`src/rtl/i2s_tx_serializer.sv`:
```
// Philips I2S transmitter: takes mono samples over valid/ready and plays each one
// in both the left and right slots. BCLK and LRCLK are derived from clk.
module i2s_tx_serializer #(
  parameter int SAMPLE_W = 16,
  parameter int BCLK_DIV = 4
) (
  input  logic                clk,
  input  logic                rst,
  input  logic                en,
  input  logic [SAMPLE_W-1:0] sample_in,
  input  logic                sample_valid,
  output logic                sample_ready,
  output logic                bclk,
  output logic                lrclk,
  output logic                sdata,
  output logic                frame_start,
  output logic                underrun
);

  localparam int FRAME_BITS = 2 * SAMPLE_W;
  localparam int DIV_W      = (BCLK_DIV > 1) ? $clog2(BCLK_DIV) : 1;
  localparam int BIT_W      = (FRAME_BITS > 2) ? $clog2(FRAME_BITS) : 1;
  localparam logic [DIV_W-1:0] DIV_LAST = DIV_W'(BCLK_DIV - 1);
  localparam logic [BIT_W-1:0] BIT_LAST = BIT_W'(FRAME_BITS - 1);

  logic [DIV_W-1:0]    div_cnt;
  logic [BIT_W-1:0]    bit_cnt;
  logic [BIT_W-1:0]    bit_next;
  logic [BIT_W-1:0]    slot_idx;
  logic [SAMPLE_W-1:0] hold;
  logic [SAMPLE_W-1:0] frame_reg;
  logic [SAMPLE_W-1:0] shift_src;
  logic [SAMPLE_W-1:0] shifted;
  logic                hold_full;
  logic                div_wrap;
  logic                shift_evt;
  logic                load_evt;
  logic                take;
  logic                sdata_next;
  logic                lrclk_next;

  // On the frame's first shift the MSB comes straight from the value being loaded.
  always_comb begin
    div_wrap     = (div_cnt == DIV_LAST);
    shift_evt    = en && div_wrap && bclk;
    bit_next     = (bit_cnt == BIT_LAST) ? '0 : bit_cnt + 1'b1;
    load_evt     = shift_evt && (bit_next == '0);
    slot_idx     = (bit_next >= BIT_W'(SAMPLE_W)) ? bit_next - BIT_W'(SAMPLE_W) : bit_next;
    shift_src    = load_evt ? (hold_full ? hold : '0) : frame_reg;
    shifted      = shift_src << slot_idx;
    sdata_next   = shifted[SAMPLE_W-1];
    lrclk_next   = (bit_next >= BIT_W'(SAMPLE_W - 1)) && (bit_next <= BIT_W'(FRAME_BITS - 2));
    take         = sample_valid && !hold_full;
    sample_ready = !hold_full;
    frame_start  = load_evt;
    underrun     = load_evt && !hold_full;
  end

  always_ff @(posedge clk or posedge rst) begin
    if (rst) begin
      div_cnt <= '0;
      bclk    <= 1'b0;
      bit_cnt <= BIT_LAST;
      lrclk   <= 1'b0;
      sdata   <= 1'b0;
    end else if (!en) begin
      div_cnt <= '0;
      bclk    <= 1'b0;
      bit_cnt <= BIT_LAST;
      lrclk   <= 1'b0;
      sdata   <= 1'b0;
    end else begin
      if (div_wrap) begin
        div_cnt <= '0;
        bclk    <= ~bclk;
      end else begin
        div_cnt <= div_cnt + 1'b1;
      end
      if (shift_evt) begin
        bit_cnt <= bit_next;
        lrclk   <= lrclk_next;
        sdata   <= sdata_next;
      end
    end
  end

  // A load and a transfer on the same edge: the load sees the pre-transfer hold.
  always_ff @(posedge clk or posedge rst) begin
    if (rst) begin
      hold      <= '0;
      hold_full <= 1'b0;
      frame_reg <= '0;
    end else begin
      if (load_evt) begin
        frame_reg <= shift_src;
      end
      if (take) begin
        hold      <= sample_in;
        hold_full <= 1'b1;
      end else if (load_evt) begin
        hold_full <= 1'b0;
      end
    end
  end

endmodule
```
`config.mk`:
```
export PLATFORM = asap7
export DESIGN_NAME = i2s_tx_serializer
export DESIGN_NICKNAME = d
export VERILOG_FILES = /design/src/rtl/i2s_tx_serializer.sv
export SDC_FILE = /design/constraint.sdc
export NUM_CORES = 1
export LEC_CHECK = 0
export BUFFER_PORTS_ARGS = -buffer_cell BUFx2_ASAP7_75t_R
export CORE_MARGIN = 2.5
export CORE_UTILIZATION = 58
export CORNER = TC
export DETAILED_ROUTE_END_ITERATION = 7
export GPL_TIMING_DRIVEN = 0
export PLACE_DENSITY = 0.8
export SYNTH_ARGS = -nofsm -noshare
export SYNTH_HDL_FRONTEND = slang
export SYNTH_SLANG_ARGS = --single-unit
```
`constraint.sdc`:
```
# times in ps, capacitances in fF
create_clock -name clk -period 430 [get_ports clk]
set_input_delay 43 -clock clk [delete_from_list [all_inputs] [get_ports clk]]
set_output_delay 43 -clock clk [all_outputs]
set_load 1 [all_outputs]
```
==> flow_summary_export.csv, run 1 <==
group,metric,value,unit
placement,port_buffers,25,
job,max_cap_violations,0,
power,power_density,8553,nW/um^2
route,postRouteAntennaNets,0,
yosys,synth_area,31.00,sq um
yosys,avgSynthCellArea,0.1598,sq um
clock_network,numCtsBuffers,5,
yosys,synth-seq-cells,43,
route,totalWireLength,577,um
power,ir_drop,1555,uV
setup_path,cp_cell_sequence,"OR3x1 -> BUFx3 -> OR5x1 -> OA211x2 -> OAI21x1 -> AND5x1 -> OR3x2",
clock_network,clkSinkCount,43,
yosys,synth_seq_area_share,0.5259,
cells_and_area,final_util,0.7555,
global_routing,grt_pass1_wl,894,um
timing,hold_viol_final,0,
timing,fin_skew,5.156,ps
setup_path,ff2ff_setup_slack,97,ps
timing,relSlewSlack,0.6100,
clock_network,worstSkewPairLatency,56,ps
timing,tns,0,ps
setup_path,start_kind,"flop",
setup_path,r2r_end,"sdata",
cells_and_area,nFillCells,273,
setup_path,slowest_stage,"DFFASRHQNx1",
placement,routabilityCongestion,0.5644,
clock_network,cts_max_level,2,
yosys,synth_comb_area_leader,"simple AND/OR/NAND/NOR gates",
route,dr_wl_m3,285,um
cells_and_area,antennaDiodeCount,0,
min_path,hold_class,"in -> async",
yosys,synth-compound-area-share,0.1994,
setup_path,cp.arrival,373,ps
clock_network,cts_resized,0,
yosys,synthSimpleGateAreaFrac,0.2103,
timing,timing.fmax,3002,MHz
yosys,synthXorXnorAreaFrac,0.01552,
setup_path,rr_startpoint,"div_cnt[0]",
route,viasPerCell,6.254,
floorplan,die_area,151.5,sq um
timing,worstMarginPinSlew,124.8,ps
yosys,syn-instance-count,194,
cells_and_area,final_cell_mix,"54 x BUFx2, 43 x DFFASRHQNx1, 43 x TIEHIx1",
setup_path,critPathCaptureType,"flop",
floorplan,rows,26,
setup_path,r2r_cells,7,
route,drc,0,
global_routing,grt_use_total,0.04539,
route,drt_iter0_drc,50,
cells_and_area,area_growth_syn_to_layout,23.80,%
timing,setup_viol,0,
timing,setup_slack,96.88,ps
setup_path,crit_type,"reg -> reg",
cells_and_area,multi_input_area,13.18,sq um
cells_and_area,final_common_cell,"BUFx2",
route,routed-wl-m4,53,um
global_routing,grt_max_degree,30,
global_routing,grt.overflow.total,0,
clock_network,path_clk_slew,39,ps
route,vias,2114,
clock_network,root_buffer,"BUFx2",
setup_path,slowest_delay,86,ps
route,wl_per_cell,1.707,um
setup_path,critical_path_peak_fanout,10,
yosys,synthDistinctLibCells,27,
cells_and_area,regArea,16.30,sq um
timing,finalCritPeriodShare,0.7747,
route,maxUsedRoutingLayer,"M5",
floorplan,die_y,12.31,um
placement,placed_area,36.39,sq um
yosys,ys_warn_count,1,
timing,rsz0062_at_grt,"no",
setup_path,required,470,ps
clock_network,tritoncts,"done",
clock_network,clock_path_buffers,2,
floorplan,start_util,0.6102,
route,wl_m2,211,um
floorplan,coreArea,50.80,sq um
placement,dp_hpwl,437.3,um
floorplan,pin_count,26,
route,drtPass1Iterations,4,
cells_and_area,final_design_area_no_fill,38.37,sq um
timing,min_period,333.1,ps
floorplan,die_width,12.31,um
yosys,yosys.area_share.adder,0,
global_routing,grt_pass1_vias,1839,
cells_and_area,final_nets,305,
timing,drv_slew,0,
power,finalPower,328.2,uW
cells_and_area,drive_gt1_frac,0.3671,
power,leakage,30.74,nW
placement,dpl_worst_slack,106.6,ps
outcome,outcome,"completed",
-- routing by layer --
layer	up-vias	track usage
M7	-	0
M6	0	0
M5	0	0.01730
M4	19	0.01959
M3	113	0.08835
M2	1169	0.09618
M1	813	-
-- per-stage QoR --
stage               hold slack, ps  instances
floorplan                    53.48        236
global placement             55.26        313
detailed placement           56.15        314
CTS                         0.8738        322
global route                 8.840        338
finish                       7.113        338
-- synthesized netlist by cell type --
library cell | instances | share of area
OR2x2 | 4 | 0.011
AO21x1 | 3 | 0.0085
AND3x1 | 4 | 0.011
NOR3x1 | 2 | 0.010
XNOR2x2 | 2 | 0.010
OR3x1 | 22 | 0.062
AOI211x1 | 1 | 0.0056
OAI21x1 | 21 | 0.079
AND2x2 | 6 | 0.017
OR3x2 | 1 | 0.0033
AO32x1 | 1 | 0.0038
BUFx3 | 4 | 0.011
OAI22x1 | 1 | 0.0047
BUFx6f | 1 | 0.0047
OA211x2 | 4 | 0.015
OA21x2 | 20 | 0.066
INVx1 | 9 | 0.013
OR5x1 | 3 | 0.011
DFFASRHQNx1 | 43 | 0.53
BUFx2 | 8 | 0.019
NOR2x1 | 4 | 0.011
OA222x2 | 3 | 0.017
AND5x1 | 1 | 0.0038
AND4x1 | 2 | 0.0066
TIEHIx1 | 1 | 0.0014
NAND2x1 | 22 | 0.062
XOR2x2 | 1 | 0.0052
-- layout make-up --
type,count,share of cell area
plain buffers,13,0.02812
clock buffers,7,0.01938
clock inverters,1,0.001900
inverters,9,0.01064
multi-input cells,128,0.3435
flip-flops and latches,43,0.4248
well taps,52,0.03951
tie cells,43,0.04901
repair buffers,42,0.08321
-- repair_timing --
action | 4_1_cts | 5_1_grt
hold buffers | 0 | 16
setup buffers | 0 | 0
endpoints found under the hold margin | 0 | 16
-- power by group --
| part | total (mW) | switching (mW) | internal, mW |
|---|---|---|---|
| sequential | 0.179 | 0.0240 | 0.155 |
| clock | 0.0685 | 0.0382 | 0.0303 |
| combinational | 0.0803 | 0.0318 | 0.0484 |
-- critical path, delay by kind of cell (launching register included) --
kind	cells	cell delay, ps
flops	1	86
compound gates	2	56
simple gates	4	148
buf+inv	1	27
-- cell families after synthesis --
family	after synthesis
buffers and inverters	22
DFF	43
and+or+nand+nor	71
xor gates and xnor gates	3
AOI/OAI and AO/OA	54
other	1
-- worst max-delay path by stage --
stage                from  slack (ps)  cells after the start    end
2_1_floorplan  div_cnt[0]         117                      7  sdata
3_3_place_gp   div_cnt[0]         108                      7  sdata
3_5_place_dp   div_cnt[0]         107                      7  sdata
4_1_cts        div_cnt[0]          99                      7  sdata
5_1_grt        div_cnt[0]          92                      7  sdata
6_report       div_cnt[0]          97                      7  sdata
Power figures use the tool's default switching activity.
==> run 2: changes to the inputs <==
--- a/config.mk
+++ b/config.mk
@@ -5,13 +5,14 @@
 export SDC_FILE = /design/constraint.sdc
 export NUM_CORES = 1
 export LEC_CHECK = 0
+export ABC_AREA = 1
 export BUFFER_PORTS_ARGS = -buffer_cell BUFx2_ASAP7_75t_R
 export CORE_MARGIN = 2.5
-export CORE_UTILIZATION = 58
+export CORE_UTILIZATION = 53
 export CORNER = TC
 export DETAILED_ROUTE_END_ITERATION = 7
 export GPL_TIMING_DRIVEN = 0
-export PLACE_DENSITY = 0.8
+export PLACE_DENSITY = 0.77
 export SYNTH_ARGS = -nofsm -noshare
 export SYNTH_HDL_FRONTEND = slang
 export SYNTH_SLANG_ARGS = --single-unit
==> constraint.sdc (replaced) <==
# times in ps, capacitances in fF
create_clock -name clk -period 290 [get_ports clk]
set_input_delay 29 -clock clk [delete_from_list [all_inputs] [get_ports clk]]
set_output_delay 29 -clock clk [all_outputs]
set_load 1 [all_outputs]
==> run 2 against run 1 <==
The run now ends with negative setup slack unresolved; worst hold slack got worse by 2.0 ps; first-iteration DRC count fell by 6.0%; total power rose by 56%; sequential share of layout area fell by 6.1 points; critical path type unchanged; critical endpoint unchanged; highest routed layer unchanged.
==> flow_summary_export.csv, run 2 <==
group,metric,value,unit
clock_network,numCtsBuffers,5,
route,vias,2283,
global_routing,grt.overflow.total,0,
timing,fin_skew,5.192,ps
setup_path,critical_path_peak_fanout,5,
yosys,ys_warn_count,1,
outcome,violations,"negative setup slack",
timing,relSlewSlack,0.7267,
global_routing,grt_use_total,0.04680,
yosys,synthFlopType,"DFFASRHQNx1",
power,power_density,11440,nW/um^2
cells_and_area,drive_gt1_frac,0.3761,
clock_network,tritoncts,"done",
setup_path,start_kind,"flop",
yosys,synth_top_area_cell,"DFFASRHQNx1",
floorplan,pin_count,26,
placement,dp_hpwl,466.9,um
yosys,yosysMostFrequentCell,"DFFASRHQNx1",
timing,min_period,299.9,ps
cells_and_area,final_util,0.7153,
job,max_cap_violations,0,
route,drc,0,
timing,timing.fmax,3334,MHz
yosys,synth_top_area_share,0.4731,
clock_network,cts_max_level,2,
route,drt_iter0_drc,47,
timing,tns,-20.33,ps
setup_path,required,328,ps
timing,setup_viol,3,
clock_network,path_clk_slew,39,ps
global_routing,grt_max_degree,26,
timing,finalCritPeriodShare,1.034,
global_routing,grt_pass1_vias,2109,
yosys,syn-instance-count,229,
cells_and_area,area_growth_syn_to_layout,29.92,%
power,leakage,36.74,nW
route,drtPass1Iterations,4,
clock_network,clock_path_buffers,2,
yosys,async_reset_ff_frac,1.000,
floorplan,die_area,170.6,sq um
floorplan,start_util,0.5506,
timing,drv_slew,0,
yosys,synth-seq-cells,43,
min_path,hold_class,"in -> reg",
yosys,synth_area,34.45,sq um
route,postRouteAntennaNets,0,
timing,setup_slack,-9.909,ps
cells_and_area,antennaDiodeCount,0,
floorplan,die_y,13.06,um
floorplan,rows,29,
setup_path,critPathCaptureType,"flop",
cells_and_area,final_cell_mix,"63 x BUFx2, 43 x DFFASRHQNx1, 43 x TIEHIx1",
cells_and_area,final_common_cell,"BUFx2",
yosys,synth_seq_area_share,0.4731,
clock_network,worstSkewPairLatency,55,ps
placement,routabilityCongestion,0.5374,
global_routing,grt_pass1_wl,1.020,mm
placement,port_buffers,25,
floorplan,die_width,13.06,um
outcome,outcome,"finished, violations left",
route,wl_per_cell,1.528,um
cells_and_area,final_nets,370,
yosys,synth.top_cells.by_count,"43 x DFFASRHQNx1, 37 x NOR2x1, 27 x AO21x1, 19 x INVx1, 16 x NAND2x1",
power,ir_drop,2808,uV
clock_network,root_buffer,"BUFx2",
setup_path,crit_type,"reg -> reg",
timing,worstMarginPinSlew,87.44,ps
yosys,avgSynthCellArea,0.1504,sq um
timing,rsz0062_at_grt,"yes",
yosys,synthDistinctLibCells,28,
clock_network,clkSinkCount,43,
floorplan,coreArea,62.58,sq um
route,viasPerCell,5.582,
route,totalWireLength,625,um
setup_path,cp.arrival,338,ps
yosys,synthTopCellsByArea,"DFFASRHQNx1 47%, NOR2x1 9.4%, AO21x1 6.9%",
timing,hold_viol_final,0,
## run 2: cell types whose count changed after synthesis, moves of 6 or more
cell	before	now
NOR2x2	0	6
OR2x2	4	14
AO21x1	3	27
OR3x1	22	1
NAND2x2	0	6
INVx1	9	19
NOR2x1	4	37
AOI21x1	0	13
OAI21x1	21	10
OA21x2	20	3
NAND2x1	22	16
## run 2: logic make-up after synthesis
logic type      share of synthesized area
flops                              0.4731
compound gates                     0.1786
other cells                      0.001270
buf+inv                           0.05290
simple gates                       0.2848
xor+xnor                         0.009310
## run 2: what timing repair did
action / in CTS / in global routing
pin swaps: 6 / 5
hold buffers: 18 / 13
endpoints found under the setup margin: 3 / 3
endpoints found under the hold margin: 35 / 22
resized for setup: 2 / 3
setup buffers: 8 / 6
cloned: 0 / 1
## run 2: report_power, final
part	total (mW)	switching (mW)	internal, mW	leakage [nW]
clock network	0.101	0.0564	0.0449	0.964
logic	0.164	0.0771	0.0871	27.9
registers	0.247	0.0308	0.216	7.89
total	0.512	0.164	0.348	36.7
## run 2: metal layers
layer  GRT usage  vias to the layer above  wire length [um]  share of wire
M1             -                      931                 -              -
M2       0.09382                     1247               226           0.36
M3       0.09511                       87               318           0.51
M4       0.02396                       18                55          0.088
M5       0.01475                        0                25          0.040
M6             0                        0                 0              0
M7             0                        -                 0              0
## run 2: worst max-delay path: stages (launching register included)
cell	delay, ps
DFFASRHQNx1	75
NOR2x2	28
NAND3x2	34
NOR2x2	26
BUFx12f	25
BUFx3	18
NOR2x1	14
OAI21x1	13
NAND3x1	19
AOI21x1	18
NAND2x2	12
## run 2: worst paths after layout
kind | startpoint | to | slack [ps] | cells after the start
min | sample_in[2] | hold[2] | 5 | 3
max in group asynchronous | rst | bit_cnt[2] | 179 | 5
max | div_cnt[1] | sdata | -10 | 10
min in group asynchronous | rst | hold[3] | 16 | 4
min reg2reg | frame_reg[5] | frame_reg[5] | 64 | 3
max reg2reg | div_cnt[1] | sdata | -10 | 10
## run 2: through the flow
stage | hold WS, ps | power (mW) | setup WS (ps) | instances | area (sq um)
after global routing | 0.2256 | 0.5305 | -23.43 | 409 | 44.76
final | 5.158 | 0.5122 | -9.909 | 409 | 44.76
after CTS | 0.3768 | 0.5092 | -14.57 | 389 | 43.11
after detailed placement | 50.90 | 0.4076 | -25.58 | 355 | 40.24
after floorplan | 34.81 | 0.3861 | -2.374 | 271 | 36.39
after global placement | 53.53 | 0.4036 | -23.65 | 354 | 39.91
## run 2: layout make-up
class | count | area (sq um)
Fill cell | 322 | 17.82
Multi-Input combinational cell | 157 | 16.34
Sequential cell | 43 | 16.30
Timing Repair Buffer | 72 | 5.817
Tie cell | 43 | 1.881
Tap cell | 58 | 1.691
Buffer | 8 | 0.9914
Inverter | 20 | 0.9185
Clock buffer | 7 | 0.7436
Clock inverter | 1 | 0.07290
==> run 3: changes to the inputs <==
--- a/config.mk
+++ b/config.mk
@@ -13,6 +13,7 @@
 export DETAILED_ROUTE_END_ITERATION = 7
 export GPL_TIMING_DRIVEN = 0
 export PLACE_DENSITY = 0.77
+export SKIP_LAST_GASP = 1
 export SYNTH_ARGS = -nofsm -noshare
 export SYNTH_HDL_FRONTEND = slang
 export SYNTH_SLANG_ARGS = --single-unit
==> constraint.sdc (replaced) <==
# times in ps, capacitances in fF
create_clock -name clk -period 290 [get_ports clk]
set_input_delay 87 -clock clk [delete_from_list [all_inputs] [get_ports clk]]
set_output_delay 87 -clock clk [all_outputs]
set_load 1 [all_outputs]
==> run 3 against run 2 <==
The flow still finishes with violations (negative setup slack); total power down 0.86%; sequential share of layout area up 1.3 points; highest routed layer unchanged; core utilization down 2.4 points; wire length down 3.5%; cell area down 3.4%; first-iteration DRC count down 26%; critical path depth down 4.
==> flow_summary_export.csv, run 3 (synthesis results as in run 2) <==
group,metric,value,unit
outcome,outcome,"finished, violations left",
outcome,violations,"negative setup slack",
floorplan,start_util,0.5506,
placement,port_buffers,25,
global_routing,grt_pass1_wl,988,um
setup_path,slowest_stage,"DFFASRHQNx1",
setup_path,slowest_delay,80,ps
cells_and_area,drive_gt1_frac,0.3343,
timing,worstMarginPinSlew,88.18,ps
global_routing,grt.overflow.total,0,
floorplan,die_y,13.06,um
timing,finalCritPeriodShare,1.161,
floorplan,die_width,13.06,um
floorplan,coreArea,62.58,sq um
cells_and_area,final_nets,348,
global_routing,grt_use_total,0.04519,
route,wl_per_cell,1.558,um
setup_path,crit_type,"reg -> out",
setup_path,cp.arrival,250,ps
placement,routabilityCongestion,0.5374,
min_path,hold_class,"in -> async",
setup_path,r2r_cells,11,
setup_path,rr_startpoint,"bit_cnt[2]",
route,viasPerCell,5.519,
timing,setup_viol,3,
cells_and_area,area_growth_syn_to_layout,25.52,%
cells_and_area,nFillCells,335,
floorplan,pin_count,26,
cells_and_area,antennaDiodeCount,0,
route,totalWireLength,603,um
clock_network,tritoncts,"done",
cells_and_area,final_util,0.6911,
power,ir_drop,2546,uV
clock_network,cts_max_level,2,
route,drc,0,
setup_path,required,203,ps
timing,hold_viol_final,0,
setup_path,critical_path_peak_fanout,3,
timing,fin_skew,5.402,ps
timing,timing.fmax,2969,MHz
timing,relSlewSlack,0.7244,
clock_network,clock_path_buffers,2,
global_routing,grt_pass1_vias,2034,
setup_path,cp_cell_sequence,"NOR2x2 -> NAND2x2 -> NOR2x2 -> NAND2x2 -> NOR2x1 -> BUFx3",
clock_network,numCtsBuffers,5,
route,drtPass1Iterations,3,
job,max_cap_violations,0,
floorplan,rows,29,
timing,rsz0062_at_grt,"yes",
timing,drv_slew,0,
power,power_density,11740,nW/um^2
cells_and_area,final_cell_mix,"43 x DFFASRHQNx1, 43 x TIEHIx1, 36 x NOR2x1",
global_routing,grt_max_degree,26,
setup_path,start_kind,"flop",
power,leakage,36.11,nW
cells_and_area,final_cells,387,
route,postRouteAntennaNets,0,
clock_network,root_buffer,"BUFx2",
route,drt_iter0_drc,35,
clock_network,clkSinkCount,43,
floorplan,die_area,170.6,sq um
clock_network,path_clk_slew,40,ps
route,vias,2136,
timing,setup_slack,-46.82,ps
clock_network,holdBufCountCts,0,
setup_path,critPathCaptureType,"primary output",
clock_network,worstSkewPairLatency,55,ps
timing,min_period,336.8,ps
setup_path,r2r_end,"sdata",
placement,dp_hpwl,466.9,um
setup_path,ff2ff_setup_slack,-30,ps
placement,placed_cells,355,
placement,dpl_worst_slack,-40.82,ps
[run 3: what timing repair did]
action                                  4_1_cts  5_1_grt
gates resized for setup                       4        1
setup buffers                                11       15
pin swaps                                     7       13
endpoints found under the setup margin        3        3
cloned                                        0        0
[run 3: per-layer routing]
metal	up-vias	GRT usage	wire length (um)
M7	-	0	0
M6	0	0	0
M5	0	0.01572	24
M4	17	0.02158	43
M3	69	0.08882	305
M2	1163	0.09424	230
M1	887	-	-
[run 3: critical path: cells and delay by family (launching register included)]
family	cells	cell delay (ps)
buf+inv	1	21
simple gates	5	93
flops	1	80
[run 3: worst max path at each step]
| stage | start | cells past startpoint | end | slack, ps |
|---|---|---|---|---|
| floorplan | bit_cnt[0] | 11 | sdata | -2 |
| global placement | en | 10 | sdata | -39 |
| detailed placement | en | 10 | sdata | -41 |
| CTS | bit_cnt[0] | 6 | underrun | -57 |
| global route | bit_cnt[2] | 6 | underrun | -60 |
| finish | bit_cnt[2] | 6 | underrun | -47 |
[run 3: area by class of cell]
class	instances	area [sq um]	area share
plain buffers	7	0.9623	0.02225
clock buffers	7	0.7436	0.01719
clock inverters	1	0.07290	0.001686
inverters	20	0.9185	0.02124
multi-input cells	157	16.34	0.3780
flip-flops and latches	43	16.30	0.3769
well taps	58	1.691	0.03911
tie cells	43	1.881	0.04349
repair buffers	51	4.330	0.1001
[run 3: stage by stage]
| step | setup TNS (ps) | hold WS [ps] | instance area (sq um) | power (mW) |
|---|---|---|---|---|
| after floorplan | -2.374 | 63.90 | 36.39 | 0.3861 |
| after global placement | -248.3 | 66.19 | 39.91 | 0.4036 |
| after detailed placement | -103.6 | 66.29 | 40.24 | 0.4076 |
| after CTS | -140.6 | 41.30 | 42.12 | 0.5073 |
| after global routing | -170.9 | 38.42 | 43.24 | 0.5263 |
| final | -122.0 | 40.44 | 43.24 | 0.5078 |
[run 3: power by group]
group	switching (mW)	internal [mW]	leakage, nW	total [mW]
clock	0.0559	0.0450	0.964	0.101
sequential	0.0292	0.216	7.89	0.245
combinational	0.0770	0.0849	27.3	0.162
